==> config.mk <==
export PLATFORM = asap7
export DESIGN_NAME = pc_unit_flat
export DESIGN_NICKNAME = d
export VERILOG_FILES = /design/src/rtl/pc_unit_if.sv /design/src/rtl/pc_unit.sv /design/src/flat_wrapper.sv
export SDC_FILE = /design/constraint.sdc
export NUM_CORES = 1
export LEC_CHECK = 0
export BUFFER_PORTS_ARGS = -buffer_cell BUFx2_ASAP7_75t_R
export CAP_MARGIN = 20
export CORE_MARGIN = 1.2
export CORE_UTILIZATION = 60
export CORNER = TC
export DETAILED_ROUTE_END_ITERATION = 16
export PLACE_DENSITY_LB_ADDON = 0.12
export RECOVER_POWER = 25
export SETUP_SLACK_MARGIN = 20.0
export SLEW_MARGIN = 20
export SYNTH_ARGS = -nofsm -noshare
export SYNTH_HDL_FRONTEND = slang
export SYNTH_SLANG_ARGS = --single-unit
export TNS_END_PERCENT = 50
==> constraint.sdc <==
# times in ps, capacitances in fF
create_clock -name clk -period 523 [get_ports clk]
set_input_delay 26.15 -clock clk [delete_from_list [all_inputs] [get_ports clk]]
set_output_delay 26.15 -clock clk [all_outputs]
set_load 0.5 [all_outputs]
==> src/rtl/pc_unit_if.sv <==
// Fetch-side bundle between the PC unit and the fetch/control logic.
// Carries op/target in, fetch address, link, EPC and RAS status out.
interface pc_unit_if #(
    parameter int AW = 32
);
    logic          stall;
    logic [2:0]    op;
    logic [AW-1:0] target;
    logic [AW-1:0] pc;
    logic [AW-1:0] link;
    logic [AW-1:0] epc;
    logic          ras_empty;
    logic          ras_full;
    logic          ras_underflow;
    logic          ras_overflow;
`ifdef PC_MISALIGN_TRAP_EN
    logic          misalign;
`endif

    modport master (
        output stall,
        output op,
        output target,
        input  pc,
        input  link,
        input  epc,
        input  ras_empty,
        input  ras_full,
        input  ras_underflow,
        input  ras_overflow
`ifdef PC_MISALIGN_TRAP_EN
        ,
        input  misalign
`endif
    );

    modport slave (
        input  stall,
        input  op,
        input  target,
        output pc,
        output link,
        output epc,
        output ras_empty,
        output ras_full,
        output ras_underflow,
        output ras_overflow
`ifdef PC_MISALIGN_TRAP_EN
        ,
        output misalign
`endif
    );
endinterface

==> src/rtl/pc_unit.sv <==
// Fetch PC register with return-address stack, EPC and link capture.
// Optional misaligned-target trap enabled by PC_MISALIGN_TRAP_EN.
module pc_unit #(
    parameter int            AW           = 32,
    parameter logic [AW-1:0] RESET_VECTOR = '0,
    parameter logic [AW-1:0] EXC_VECTOR   = AW'('h80),
    parameter int            RAS_DEPTH    = 4
) (
    input logic       clk,
    input logic       rst_n,
    pc_unit_if.slave  bus
);
    localparam int PW = $clog2(RAS_DEPTH);
    localparam int CW = PW + 1;

    localparam logic [2:0] OP_SEQ     = 3'd0;
    localparam logic [2:0] OP_LOAD    = 3'd1;
    localparam logic [2:0] OP_HOLD    = 3'd2;
    localparam logic [2:0] OP_RESTART = 3'd3;
    localparam logic [2:0] OP_CALL    = 3'd4;
    localparam logic [2:0] OP_RET     = 3'd5;
    localparam logic [2:0] OP_EXC     = 3'd6;
    localparam logic [2:0] OP_ERET    = 3'd7;

    logic [AW-1:0] pc_q, pc_d;
    logic [AW-1:0] link_q, link_d;
    logic [AW-1:0] epc_q, epc_d;
    logic [PW-1:0] tp_q, tp_d;
    logic [CW-1:0] cnt_q, cnt_d;
    logic          ovf_q, ovf_d;
    logic          unf_q, unf_d;
    logic [AW-1:0] ras_q [RAS_DEPTH];

    logic          push;
    logic          empty;
    logic          full;
    logic          trap;
    logic [AW-1:0] seq_pc;
    logic [AW-1:0] ret_pc;
    logic [AW-1:0] sel;

`ifdef PC_MISALIGN_TRAP_EN
    logic          mis_q, mis_d;
`endif

    assign empty  = (cnt_q == '0);
    assign full   = (cnt_q == CW'(RAS_DEPTH));
    assign seq_pc = pc_q + AW'(4);
    assign ret_pc = pc_q + AW'(8);

    // RET with an empty stack falls back to the supplied target
    assign sel = (bus.op == OP_RET && !empty) ? ras_q[tp_q] : bus.target;

`ifdef PC_MISALIGN_TRAP_EN
    assign trap = (bus.op == OP_LOAD || bus.op == OP_CALL ||
                   bus.op == OP_RET) && (sel[1:0] != 2'b00);
`else
    assign trap = 1'b0;
`endif

    always_comb begin
        pc_d   = pc_q;
        link_d = link_q;
        epc_d  = epc_q;
        tp_d   = tp_q;
        cnt_d  = cnt_q;
        ovf_d  = ovf_q;
        unf_d  = 1'b0;
        push   = 1'b0;
`ifdef PC_MISALIGN_TRAP_EN
        mis_d  = 1'b0;
`endif
        if (!bus.stall) begin
            unique case (bus.op)
                OP_SEQ: begin
                    pc_d = seq_pc;
                end
                OP_LOAD: begin
                    pc_d = sel;
                end
                OP_HOLD: begin
                    pc_d = pc_q;
                end
                OP_RESTART: begin
                    pc_d  = RESET_VECTOR;
                    cnt_d = '0;
                    ovf_d = 1'b0;
                end
                OP_CALL: begin
                    pc_d = sel;
                    if (!trap) begin
                        link_d = ret_pc;
                        push   = 1'b1;
                        tp_d   = tp_q + PW'(1);
                        // full stack: newest overwrites oldest slot
                        if (full) begin
                            ovf_d = 1'b1;
                        end else begin
                            cnt_d = cnt_q + CW'(1);
                        end
                    end
                end
                OP_RET: begin
                    pc_d = sel;
                    if (empty) begin
                        unf_d = 1'b1;
                    end else begin
                        tp_d  = tp_q - PW'(1);
                        cnt_d = cnt_q - CW'(1);
                    end
                end
                OP_EXC: begin
                    epc_d = pc_q;
                    pc_d  = EXC_VECTOR;
                end
                OP_ERET: begin
                    pc_d = epc_q;
                end
                default: begin
                    pc_d = pc_q;
                end
            endcase
            if (trap) begin
                pc_d  = EXC_VECTOR;
                epc_d = sel;
`ifdef PC_MISALIGN_TRAP_EN
                mis_d = 1'b1;
`endif
            end
        end
    end

    always_ff @(posedge clk or negedge rst_n) begin
        if (!rst_n) begin
            pc_q   <= RESET_VECTOR;
            link_q <= '0;
            epc_q  <= '0;
            tp_q   <= '0;
            cnt_q  <= '0;
            ovf_q  <= 1'b0;
            unf_q  <= 1'b0;
        end else begin
            pc_q   <= pc_d;
            link_q <= link_d;
            epc_q  <= epc_d;
            tp_q   <= tp_d;
            cnt_q  <= cnt_d;
            ovf_q  <= ovf_d;
            unf_q  <= unf_d;
        end
    end

    always_ff @(posedge clk or negedge rst_n) begin
        if (!rst_n) begin
            for (int i = 0; i < RAS_DEPTH; i++) begin
                ras_q[i] <= '0;
            end
        end else if (push) begin
            ras_q[tp_d] <= ret_pc;
        end
    end

`ifdef PC_MISALIGN_TRAP_EN
    always_ff @(posedge clk or negedge rst_n) begin
        if (!rst_n) begin
            mis_q <= 1'b0;
        end else begin
            mis_q <= mis_d;
        end
    end

    assign bus.misalign = mis_q;
`endif

    assign bus.pc            = pc_q;
    assign bus.link          = link_q;
    assign bus.epc           = epc_q;
    assign bus.ras_empty     = empty;
    assign bus.ras_full      = full;
    assign bus.ras_underflow = unf_q;
    assign bus.ras_overflow  = ovf_q;
endmodule

==> src/flat_wrapper.sv <==
// flat-port wrapper written by rule: the top's interface ports become plain ports
module pc_unit_flat 
#(
    parameter int            AW           = 32,
    parameter logic [AW-1:0] RESET_VECTOR = '0,
    parameter logic [AW-1:0] EXC_VECTOR   = AW'('h80),
    parameter int            RAS_DEPTH    = 4
)
  (clk, rst_n, bus_stall, bus_op, bus_target, bus_pc, bus_link, bus_epc, bus_ras_empty, bus_ras_full, bus_ras_underflow, bus_ras_overflow);
  pc_unit_if #(.AW(AW)) bus_i ();
  input logic clk;
  input logic rst_n;
  input wire logic [$bits(bus_i.stall)-1:0] bus_stall;
  input wire logic [$bits(bus_i.op)-1:0] bus_op;
  input wire logic [$bits(bus_i.target)-1:0] bus_target;
  output wire logic [$bits(bus_i.pc)-1:0] bus_pc;
  output wire logic [$bits(bus_i.link)-1:0] bus_link;
  output wire logic [$bits(bus_i.epc)-1:0] bus_epc;
  output wire logic [$bits(bus_i.ras_empty)-1:0] bus_ras_empty;
  output wire logic [$bits(bus_i.ras_full)-1:0] bus_ras_full;
  output wire logic [$bits(bus_i.ras_underflow)-1:0] bus_ras_underflow;
  output wire logic [$bits(bus_i.ras_overflow)-1:0] bus_ras_overflow;
  assign bus_i.stall = bus_stall;
  assign bus_i.op = bus_op;
  assign bus_i.target = bus_target;
  assign bus_pc = bus_i.pc;
  assign bus_link = bus_i.link;
  assign bus_epc = bus_i.epc;
  assign bus_ras_empty = bus_i.ras_empty;
  assign bus_ras_full = bus_i.ras_full;
  assign bus_ras_underflow = bus_i.ras_underflow;
  assign bus_ras_overflow = bus_i.ras_overflow;
  pc_unit #(.AW(AW), .RESET_VECTOR(RESET_VECTOR), .EXC_VECTOR(EXC_VECTOR), .RAS_DEPTH(RAS_DEPTH)) u_core (.clk(clk), .rst_n(rst_n), .bus(bus_i));
endmodule
==> results.md, run 1 <==
- Fmax: 2419 MHz
- Post-synthesis cell area: 190.4 µm²
- Power density over cell area: 10240 nW/µm²
- Die X: 20.22 µm
- WP data arrival: 491 ps
- Yosys warning count: 1
- Minimum clock period after layout: 413.4 ps
- CP required: 601 ps
- R2r setup slk: 110 ps
- Final Slew Violations: 160
- Via Count: 14320
- Sw Pwr: 732.7 µW
- Comb power frac: 0.383
- H-tree depth: 1
- ANT cells: 0
- Main combinational cell family by area after synthesis: compound AO/OA/AOI/OAI gates
- Post-synth cell types: 38
- Remaining Overflow, GRT: 0
- CTS Sinks: 231
- Worst-Skew Late Latency: 101 ps
- Setup CP Type: flop to flop
- CTS tree: built
- Status: finished with violations
- First-pass GRT wire length: 6882 µm
- Clk pwr share: 0.204
- Core Region: 311.8 µm²
- Initial Utilization: 0.6108
- R2R Path Start: u_core.cnt_q[2]
- Crit share post-route: 0.7905
- Post-synthesis simple-gate area fraction: 0.1984
- Hold Crit Depth: 4
- PortBufs: 137
- VDD IR max: 4139 µV
- Syn Inst Count: 1373
- DRC: 0
- Routed vias/inst: 7.641
- Sw Ratio: 0.3275
- HP Start: bus_target[30]
- Longest Clk Path Bufs: 3
- Internal Power: 1.504 mW
- Total GRT Usage: 0.1309
- Setup_tns: 0 ps
- Pre-Repair DR Iteration Count: 4
- Hold Path Sink: u_core.bus.pc[30]
- Final Net Count: 1761
- Wirelength per Cell: 2.411 µm
- M2 WL: 1553 µm
- M3 Wirelength: 2072 µm
- Hold Crit Class: input port to flop
- Endpoints failing hold: 0
- Die Y: 20.22 µm
- Worst-margin pin slew: 491.4 ps
- CTS Buf Count: 28
- CTS root buffer: BUFx4
- Post-synthesis sequential area ratio: 0.4598
- Area grow syn2layout: 14.71%
- Synth Register Bits: 231
- Adder-cell share of the synthesized area: 0
- Total Power: 2.237 mW
- Placed cell count: 1773
- Final setup fails: 0
- Clock-pin transition on the worst setup and hold timing paths: 18 ps
- Area of the die: 408.6 µm²
- Worst setup EP type: flop
- Share of layout cells above drive strength 1: 0.3595
- DP HPWL: 3108 µm
- Hold WS: 2.951 ps
- Failing checks: capacitance limit, slew limit
- CP max FO: 54
- Post-synthesis compound-gate area fraction: 0.2314
- Antenna Nets Post-Route: 0
- Largest net degree at the start of global routing: 113
- Number of global-route vias before repair: 12130
- R2R cell count: 8
- Final WL: 4519 µm
- Xor/xnor cell area share of the yosys netlist: 0.02044
- RD Place Congestion: 0.5687
- Asr flop ratio synth: 1.000
- Main flop type after synthesis: DFFASRHQNx1
- Initial DRC count: 463
- Final setup skew: 8.353 ps
- Slew margin rel.: -0.5355
- Post-Syn Area per Cell: 0.1387 µm²
- I/O pin total: 138
- M4 wire length: 757 µm
- Sequential share of power: 0.414
- Most frequent cells in the layout: NAND2x1 (252), DFFASRHQNx1 (231), TIEHIx1 (231)
- Static leakage: 150.4 nW
- Type of origin of the critical path: flop
- Site Rows: 65
- Non-filler cells, final: 1874
- Max_cap viols: 1
- RR Endpoint: u_core.ras_q[29]
- RSZ-0062 raised after global routing: false
- Most common cell after layout, fill and taps aside: NAND2x1
cells by family (layout without fill, tap and decap cells):
group / after synthesis / in the layout
xor gates and xnor gates: 24 / 24
other: 1 / 231
and+or+nand+nor: 422 / 422
DFF: 231 / 231
AOI/OAI and AO/OA: 406 / 406
buffers and inverters: 289 / 430
power by group through the flow:
stage / sequential [mW] / clock (mW) / combinational (mW)
3_3_place_gp: 0.933 / 0 / 0.834
6_report: 0.926 / 0.455 / 0.856
4_1_cts: 0.923 / 0.456 / 0.852
3_5_place_dp: 0.934 / 0 / 0.841
5_1_grt: 0.937 / 0.475 / 0.897
2_1_floorplan: 0.899 / 0 / 0.733
sequential cells by signal, summed over array words and instances (netlist names):
signal,flops
u_core.ras_q,128
u_core.bus.ras_overflow,1
u_core.cnt_q,3
u_core.bus.link,32
u_core.bus.ras_underflow,1
u_core.bus.epc,32
u_core.tp_q,2
u_core.bus.pc,32
per-stage QoR:
step / util / cell area, µm² / worst slack [ps]
after detailed placement: 0.6645 / 207.2 / 123.8
after global placement: 0.6645 / 207.2 / 129.9
final: 0.7007 / 218.5 / 109.6
after CTS: 0.7012 / 218.6 / 120.9
after floorplan: - / 200.5 / 184.7
after global routing: 0.7007 / 218.5 / 98.89
how the worst max path moves through the flow:
stage	from	end	slack [ps]	cells after the start
global route	u_core.cnt_q[2]	u_core.ras_q[30]	99	8
finish	u_core.cnt_q[2]	u_core.ras_q[29]	110	8
detailed placement	u_core.bus.pc[3]	u_core.bus.pc[31]	124	6
global placement	u_core.bus.pc[3]	u_core.bus.pc[31]	130	6
floorplan	u_core.bus.pc[6]	u_core.ras_q[28]	185	8
CTS	u_core.bus.pc[3]	u_core.ras_q[31]	121	6
repair_timing:
item	4_1_cts	5_1_grt
hold buffers	48	2
endpoints found under the hold margin	139	14
setup buffers	0	0
synthesized netlist by cell type, types with 3 or more instances:
| cell | n | area (µm²) |
|---|---|---|
| BUFx6f | 6 | 0.8748 |
| XNOR2x2 | 19 | 3.047 |
| OR3x1 | 66 | 5.774 |
| BUFx4f | 7 | 0.8165 |
| XNOR2x1 | 3 | 0.5249 |
| OA211x2 | 88 | 10.26 |
| BUFx2 | 90 | 6.561 |
| AO21x1 | 46 | 4.024 |
| INVx1 | 169 | 7.392 |
| AO32x1 | 14 | 1.633 |
| OA22x2 | 10 | 1.458 |
| AND3x1 | 12 | 1.050 |
| NAND2x1 | 252 | 22.04 |
| OAI21x1 | 16 | 1.866 |
| OR4x1 | 17 | 1.735 |
| OR2x2 | 18 | 1.575 |
| AO221x1 | 18 | 2.624 |
| NOR2x1 | 23 | 2.012 |
| BUFx3 | 15 | 1.312 |
| DFFASRHQNx1 | 231 | 87.57 |
| OR5x1 | 6 | 0.6998 |
| OA21x2 | 202 | 20.62 |
| AND4x1 | 3 | 0.3062 |
| AND2x2 | 21 | 1.837 |
| AOI21x1 | 5 | 0.5832 |
per-layer routing:
layer,GRT usage,vias up,part of all wire
M1,-,5026,-
M2,0.3354,7843,0.34
M6,0,0,0
M3,0.2468,1294,0.46
M4,0.03839,156,0.17
M5,0.02504,0,0.030
M7,0,-,0
critical path, cell delays in order (launching register included):
cell and delay [ps]:
DFFASRHQNx1 92, NAND3x2 30, INVx3 15, OA21x2 32, OA21x2 28, OR3x1 62, BUFx6f 57, NAND2x1 27
OA21x2 25
final cells by class:
class	instances	area [µm²]
flip-flops and latches	231	87.57
repair buffers	208	15.85
multi-input cells	852	85.77
clock buffers	49	7.465
clock inverters	2	0.3937
tie cells	231	10.10
fillers	1667	93.33
inverters	171	7.523
well taps	130	3.791
No activity file was read; power rests on OpenSTA's default activity.
==> run 2, diff against run 1 <==
Clock period 523 ps to 420 ps, I/O delays scaled along.
==> run 2 against run 1 <==
  * The run ends with slew limit unresolved
  * Clock-buffer cell count shrank 1
  * Sequential share of layout area shrank 0.70 points
  * Worst setup slack lost 71 ps
  * Final area grew 1.8%
  * Register-to-register slack lost 71 ps
==> results.md, run 2 (synthesis gave the netlist of run 1 again) <==
- Status: finished with violations
- Failing checks: slew limit
- Total GRT Usage: 0.1311 (+0.0001595)
- Endpoints failing hold: 0 (unchanged)
- First-pass GRT wire length: 6879 µm (about the same)
- Power density over cell area: 12640 nW/µm² (+23%)
- Multi-input gate area: 85.77 µm² (unchanged)
- RD Place Congestion: 0.5844 (+2.8%)
- Wirelength per Cell: 2.399 µm (-0.50%)
- DP HPWL: 3180 µm (+2.3%)
- Most common cell after layout, fill and taps aside: NAND2x1
- Hold Crit Class: input port to flop
- Grt M2 use: 0.3381 (+0.002625)
- Setup_tns: 0 ps (unchanged)
- Fillers: 1634 (-2.0%)
- Crit path top cell by count: OA21x2
- Top reg by flops: u_core.ras_q
- Routed vias/inst: 7.506 (-1.8%)
- Pre-Repair DR Iteration Count: 5 (+1)
- Final setup skew: 8.229 ps (-0.1239 ps)
- Area grow syn2layout: 16.76%
- Slew margin rel.: -0.004573 (+0.5310)
- Final Slew Violations: 13 (-92%)
- Via Count: 14340 (+0.13%)
- Setup CP Type: flop to flop
- Max reg flops: 128 (unchanged)
- Max stage delay on crit path: 92 ps (about the same)
- Share of layout cells above drive strength 1: 0.3725 (+0.01295)
- ANT cells: 0 (unchanged)
- Initial Utilization: 0.6108 (unchanged)
- Final setup fails: 0 (unchanged)
- Static leakage: 156.4 nW (+3.9%)
- Max_cap viols: 0 (-1)
- Longest Clk Path Bufs: 3 (unchanged)
- Fmax: 2620 MHz (+8.3%)
- Final WL: 4583 µm (+1.4%)
- CP max FO: 26 (-52%)
- Die Y: 20.22 µm (unchanged)
- Number of global-route vias before repair: 12190 (+0.51%)
- Worst-Skew Late Latency: 106 ps (+4 ps)
- CTS Buf Count: 28 (unchanged)
- DRC: 0 (unchanged)
- Grt peak-use layer: M2
- Minimum clock period after layout: 381.7 ps (-31.71 ps)
- Crit share post-route: 0.9089 (+0.1184)
- Initial DRC count: 495 (+6.9%)
- Remaining Overflow, GRT: 0 (unchanged)
- VDD IR max: 6319 µV (+53%)
- GRT M4 Usage: 0.04152 (+0.003136)
- M3 usage: 0.2406 (-0.006273)
- Area of the die: 408.6 µm² (unchanged)
- Die X: 20.22 µm (unchanged)
- RSZ-0062 raised after global routing: false
- Antenna Nets Post-Route: 0 (unchanged)
- Clock-pin transition on the worst setup and hold timing paths: 17 ps (about the same)
- Worst setup EP type: flop
- Core Region: 311.8 µm² (unchanged)
- CTS tree: built
- Most frequent cells in the layout: NAND2x1 (252), DFFASRHQNx1 (231), TIEHIx1 (231)
- Site Rows: 65 (unchanged)
- Worst-path cell chain: NAND3x2 > INVx3 > OA21x2 > OR3x1 > AO21x2 > BUFx6f > NAND2x1 > OA21x2
- Largest net degree at the start of global routing: 133 (+18%)
- Crit-path slowest cell: DFFASRHQNx1
- PortBufs: 137 (unchanged)
- Type of origin of the critical path: flop
- Final Net Count: 1797 (+2.0%)
- Sequential cell area: 87.57 µm² (unchanged)
- Worst-margin pin slew: 321.5 ps (-169.9 ps)
- H-tree depth: 1 (unchanged)
- I/O pin total: 138 (unchanged)
- Final Util: 0.7132 (+0.01248)
- CTS Sinks: 231 (unchanged)
- CP required: 502 ps (-99 ps)
- CTS root buffer: BUFx4
- WP data arrival: 464 ps (-28 ps)
[run 2: changes by cell type in the layout (fill, tap and decap cells not counted), sizes merged]
cell / previous run / this run
BUF: 257 / 292
INV: 172 / 173
[run 2: layer usage]
metal,vias to the layer above,wire (µm)
M7,-,0
M5,2,153
M1,5097,-
M3,1306,2077
M6,0,2
M2,7781,1544
M4,151,804
[run 2: what timing repair did]
item	in CTS	in global routing
hold buffers	61	4
setup buffers	0	0
hold endpoints to repair	147	4
endpoints found under the setup margin	0	0
[run 2: worst max-delay path: cells and delay by family (launching register included)]
family / cells / cell delay [ps]
AO/OA/AOI/OAI: 3 / 106
flip-flops: 1 / 92
AND/OR/NAND/NOR: 3 / 88
buffers and inverters: 2 / 56
[run 2: path summary, 6_finish.rpt]
kind                            slack, ps             endpoint           startpoint  cells past startpoint
worst max-delay path                   38     u_core.ras_q[87]      u_core.cnt_q[2]                      8
worst min-delay path                    4    u_core.bus.pc[26]       bus_target[26]                      5
worst max register to register         38     u_core.ras_q[87]      u_core.cnt_q[2]                      8
worst min register to register         70  u_core.bus.link[13]  u_core.bus.link[13]                      2
max in group asynchronous             266     u_core.ras_q[97]                rst_n                      7
min in group asynchronous              33  u_core.bus.link[25]                rst_n                      6
[run 2: where the power goes]
group | switching (mW) | internal, mW | leakage, nW
clock | 0.240 | 0.333 | 10.2
combinational | 0.494 | 0.602 | 103
sequential | 0.185 | 0.957 | 43.3
[run 2: layout make-up]
class                   count  area share
clock buffers              48     0.03318
clock inverters             3    0.002295
inverters                 171     0.03383
multi-input cells         852      0.3857
flip-flops and latches    231      0.3938
well taps                 130     0.01705
tie cells                 231     0.04544
repair buffers            244     0.08865
[run 2: per-stage QoR]
step / power, mW / std cells / area, µm² / hold WS (ps) / setup slack (ps)
after floorplan: 2.032 / 1603 / 200.5 / -0.1627 / 81.69
after global placement: 2.214 / 1793 / 209.5 / 32.85 / 56.54
after detailed placement: 2.225 / 1793 / 209.5 / 34.96 / 52.86
after CTS: 2.804 / 1905 / 222.0 / 1.043 / 43.16
after global routing: 2.899 / 1910 / 222.4 / 0.1005 / 28.63
final: 2.811 / 1910 / 222.4 / 4.005 / 38.28
==> run 3, diff against run 2 <==
Settings changed: CTS_BUF_LIST set to BUFx8_ASAP7_75t_R.
==> run 3 against run 2 <==
  * The flow still finishes with violations (slew limit)
  * Register-to-register slack better by 2 ps
  * Clock-buffer cell count shrank 13
  * Die area unchanged
  * First-iteration DRC count decreased by 7.1%
  * Final cell count decreased by 2.3%
  * Worst setup slack gained 2.3 ps
  * Hold slack got worse by 0.64 ps
  * Combinational power barely moved
  * Non-clock buffer count decreased by 44
==> results.md, run 3 (synthesis gave the netlist of run 1 again) <==
- RD Place Congestion: 0.5844 (unchanged)
- Hold WS: 3.361 ps (-0.6445 ps)
- Power density over cell area: 12640 nW/µm² (about the same)
- Endpoints failing hold: 0 (unchanged)
- Setup CP Type: flop to flop
- M3 usage: 0.2371 (-0.003428)
- Area of the die: 408.6 µm² (unchanged)
- Sequential share of power: 0.414 (+0.008)
- VDD IR max: 6268 µV (-0.82%)
- Final Net Count: 1753 (-2.4%)
- Top reg by flops: u_core.ras_q
- Setup_tns: 0 ps (unchanged)
- Routed vias/inst: 7.588 (+1.1%)
- Sw Ratio: 0.3324 (+0.005150)
- CTS Sinks: 231 (unchanged)
- Slew margin rel.: -0.02275 (-0.01818)
- Clock-pin transition on the worst setup and hold timing paths: 16 ps (about the same)
- Worst-path cell chain: NAND3x2 > INVx3 > OA21x2 > OR3x1 > AO21x2 > BUFx6f > NAND2x1 > OA21x2
- Fmax: 2636 MHz (+0.62%)
- Total Power: 2.761 mW (-1.8%)
- Area grow syn2layout: 14.73%
- CP max FO: 26 (unchanged)
- CTS root buffer: BUFx8
- H-tree depth: 1 (unchanged)
- R2R cell count: 8 (unchanged)
- Hold Crit Depth: 4 (-1)
- Setup WS pre-CTS: 52.86 ps (unchanged)
- Share of layout cells above drive strength 1: 0.3514 (-0.02109)
- Setup WS post-layout: 40.62 ps (+2.340 ps)
- Sw Pwr: 917.9 µW (-0.23%)
- CP Depth: 8 (unchanged)
- Minimum clock period after layout: 379.4 ps (-2.339 ps)
- Status: finished with violations
- WP buf/inv: 2 (unchanged)
- Initial Utilization: 0.6108 (unchanged)
- Wirelength per Cell: 2.412 µm (+0.53%)
- Longest Clk Path Bufs: 3 (unchanged)
- Grt M2 use: 0.3378 (about the same)
- GRT M4 Usage: 0.04000 (-0.001520)
- Postcts setup bufs: 0 (unchanged)
- Most common cell after layout, fill and taps aside: NAND2x1
- Initial DRC count: 460 (-7.1%)
- Max_cap viols: 0 (unchanged)
- Worst-Skew Late Latency: 87 ps (-18 ps)
- Most frequent cells in the layout: NAND2x1 (252), DFFASRHQNx1 (231), TIEHIx1 (231)
- Final WL: 4501 µm (-1.8%)
- Total GRT Usage: 0.1294 (-0.001742)
- Comb power frac: 0.394 (+0.004)
- DRC: 0 (unchanged)
- # hold bufs at CTS: 18 (-70%)
- Type of origin of the critical path: flop
- Worst-margin pin slew: 327.3 ps (+5.816 ps)
- Final setup fails: 0 (unchanged)
- Final Slew Violations: 23 (+10)
- Crit-path slowest cell: DFFASRHQNx1
- Grt peak-use layer: M2
- Max reg flops: 128 (unchanged)
- Hold Crit Class: input port to flop
- Crit path top cell by count: OA21x2
- Die Y: 20.22 µm (unchanged)
- Static leakage: 152.2 nW (-2.7%)
- CTS Buf Count: 28 (unchanged)
- Crit share post-route: 0.9033 (-0.005570)
- Placed Area: 209.5 µm² (unchanged)
- CTS tree: built
- CP required: 487 ps (-15 ps)
- First-pass GRT wire length: 6784 µm (-1.4%)
- Top Family by Delay on Critical Path: compound AO/OA/AOI/OAI gates
- PortBufs: 137 (unchanged)
- WP data arrival: 447 ps (-17 ps)
- Antenna Nets Post-Route: 0 (unchanged)
- DP HPWL: 3180 µm (unchanged)
- Internal Power: 1.843 mW (-2.5%)
- Largest net degree at the start of global routing: 133 (unchanged)
- Failing checks: slew limit
- Number of global-route vias before repair: 11960 (-1.9%)
- Max stage delay on crit path: 92 ps (about the same)
- Worst setup EP type: flop
- Via Count: 14160 (-1.2%)
- Core Region: 311.8 µm² (unchanged)
- Final setup skew: 6.891 ps (-1.338 ps)
- I/O pin total: 138 (unchanged)
- ANT cells: 0 (unchanged)
- Die X: 20.22 µm (unchanged)
- Pre-Repair DR Iteration Count: 4 (-1)
- Design area: 218.5 µm² (-1.7%)
- Clk pwr share: 0.192 (-0.012)
- RSZ-0062 raised after global routing: false
- Remaining Overflow, GRT: 0 (unchanged)
- Site Rows: 65 (unchanged)
==> run 3: changes by cell type in the layout (fill, tap and decap cells not counted), sizes merged <==
cell / before / now
BUF: 292 / 235
INV: 173 / 186
==> run 3: cell type report <==
cell class / instances / area [µm²]
fill: 1678 / 93.30
clock inverter: 16 / 1.137
tap: 130 / 3.791
timing repair buffer: 200 / 16.48
clock buffer: 35 / 6.124
multi-input combinational: 852 / 85.77
sequential: 231 / 87.57
inverter: 171 / 7.523
tie: 231 / 10.10
==> run 3: worst paths after layout <==
kind                                    start                      end  slack (ps)
setup / recovery              u_core.cnt_q[2]         u_core.ras_q[93]          41
hold / removal                      bus_op[1]  u_core.bus.ras_overflow           3
setup reg to reg              u_core.cnt_q[2]         u_core.ras_q[93]          41
hold reg to reg            u_core.bus.link[6]       u_core.bus.link[6]          70
max in group asynchronous               rst_n         u_core.ras_q[97]         255
min in group asynchronous               rst_n      u_core.bus.link[25]          46
==> run 3: stage by stage <==
stage / utilization / cells
detailed placement: 0.6720 / 1793
CTS: 0.6998 / 1862
global route: 0.7008 / 1866
finish: 0.7008 / 1866
floorplan: - / 1603
global placement: 0.6720 / 1793
==> run 3: power groups by stage <==
stage | Sequential, mW | Clock (mW) | Combinational [mW]
finish | 1.14 | 0.531 | 1.09
global route | 1.16 | 0.556 | 1.14
CTS | 1.14 | 0.533 | 1.08
detailed placement | 1.15 | 0 | 1.07
global placement | 1.15 | 0 | 1.06
floorplan | 1.12 | 0 | 0.913
==> run 3: per-layer routing <==
metal / wire, µm / vias up
M7: 0 / -
M3: 2039 / 1238
M4: 765 / 152
M5: 136 / 0
M2: 1559 / 7760
M1: - / 5009
M6: 0 / 0
==> run 3: tightest hold or removal path: stages <==
cell and delay [ps]:
BUFx2 26, OR5x1 28, AOI21x1 9, AO21x1 18
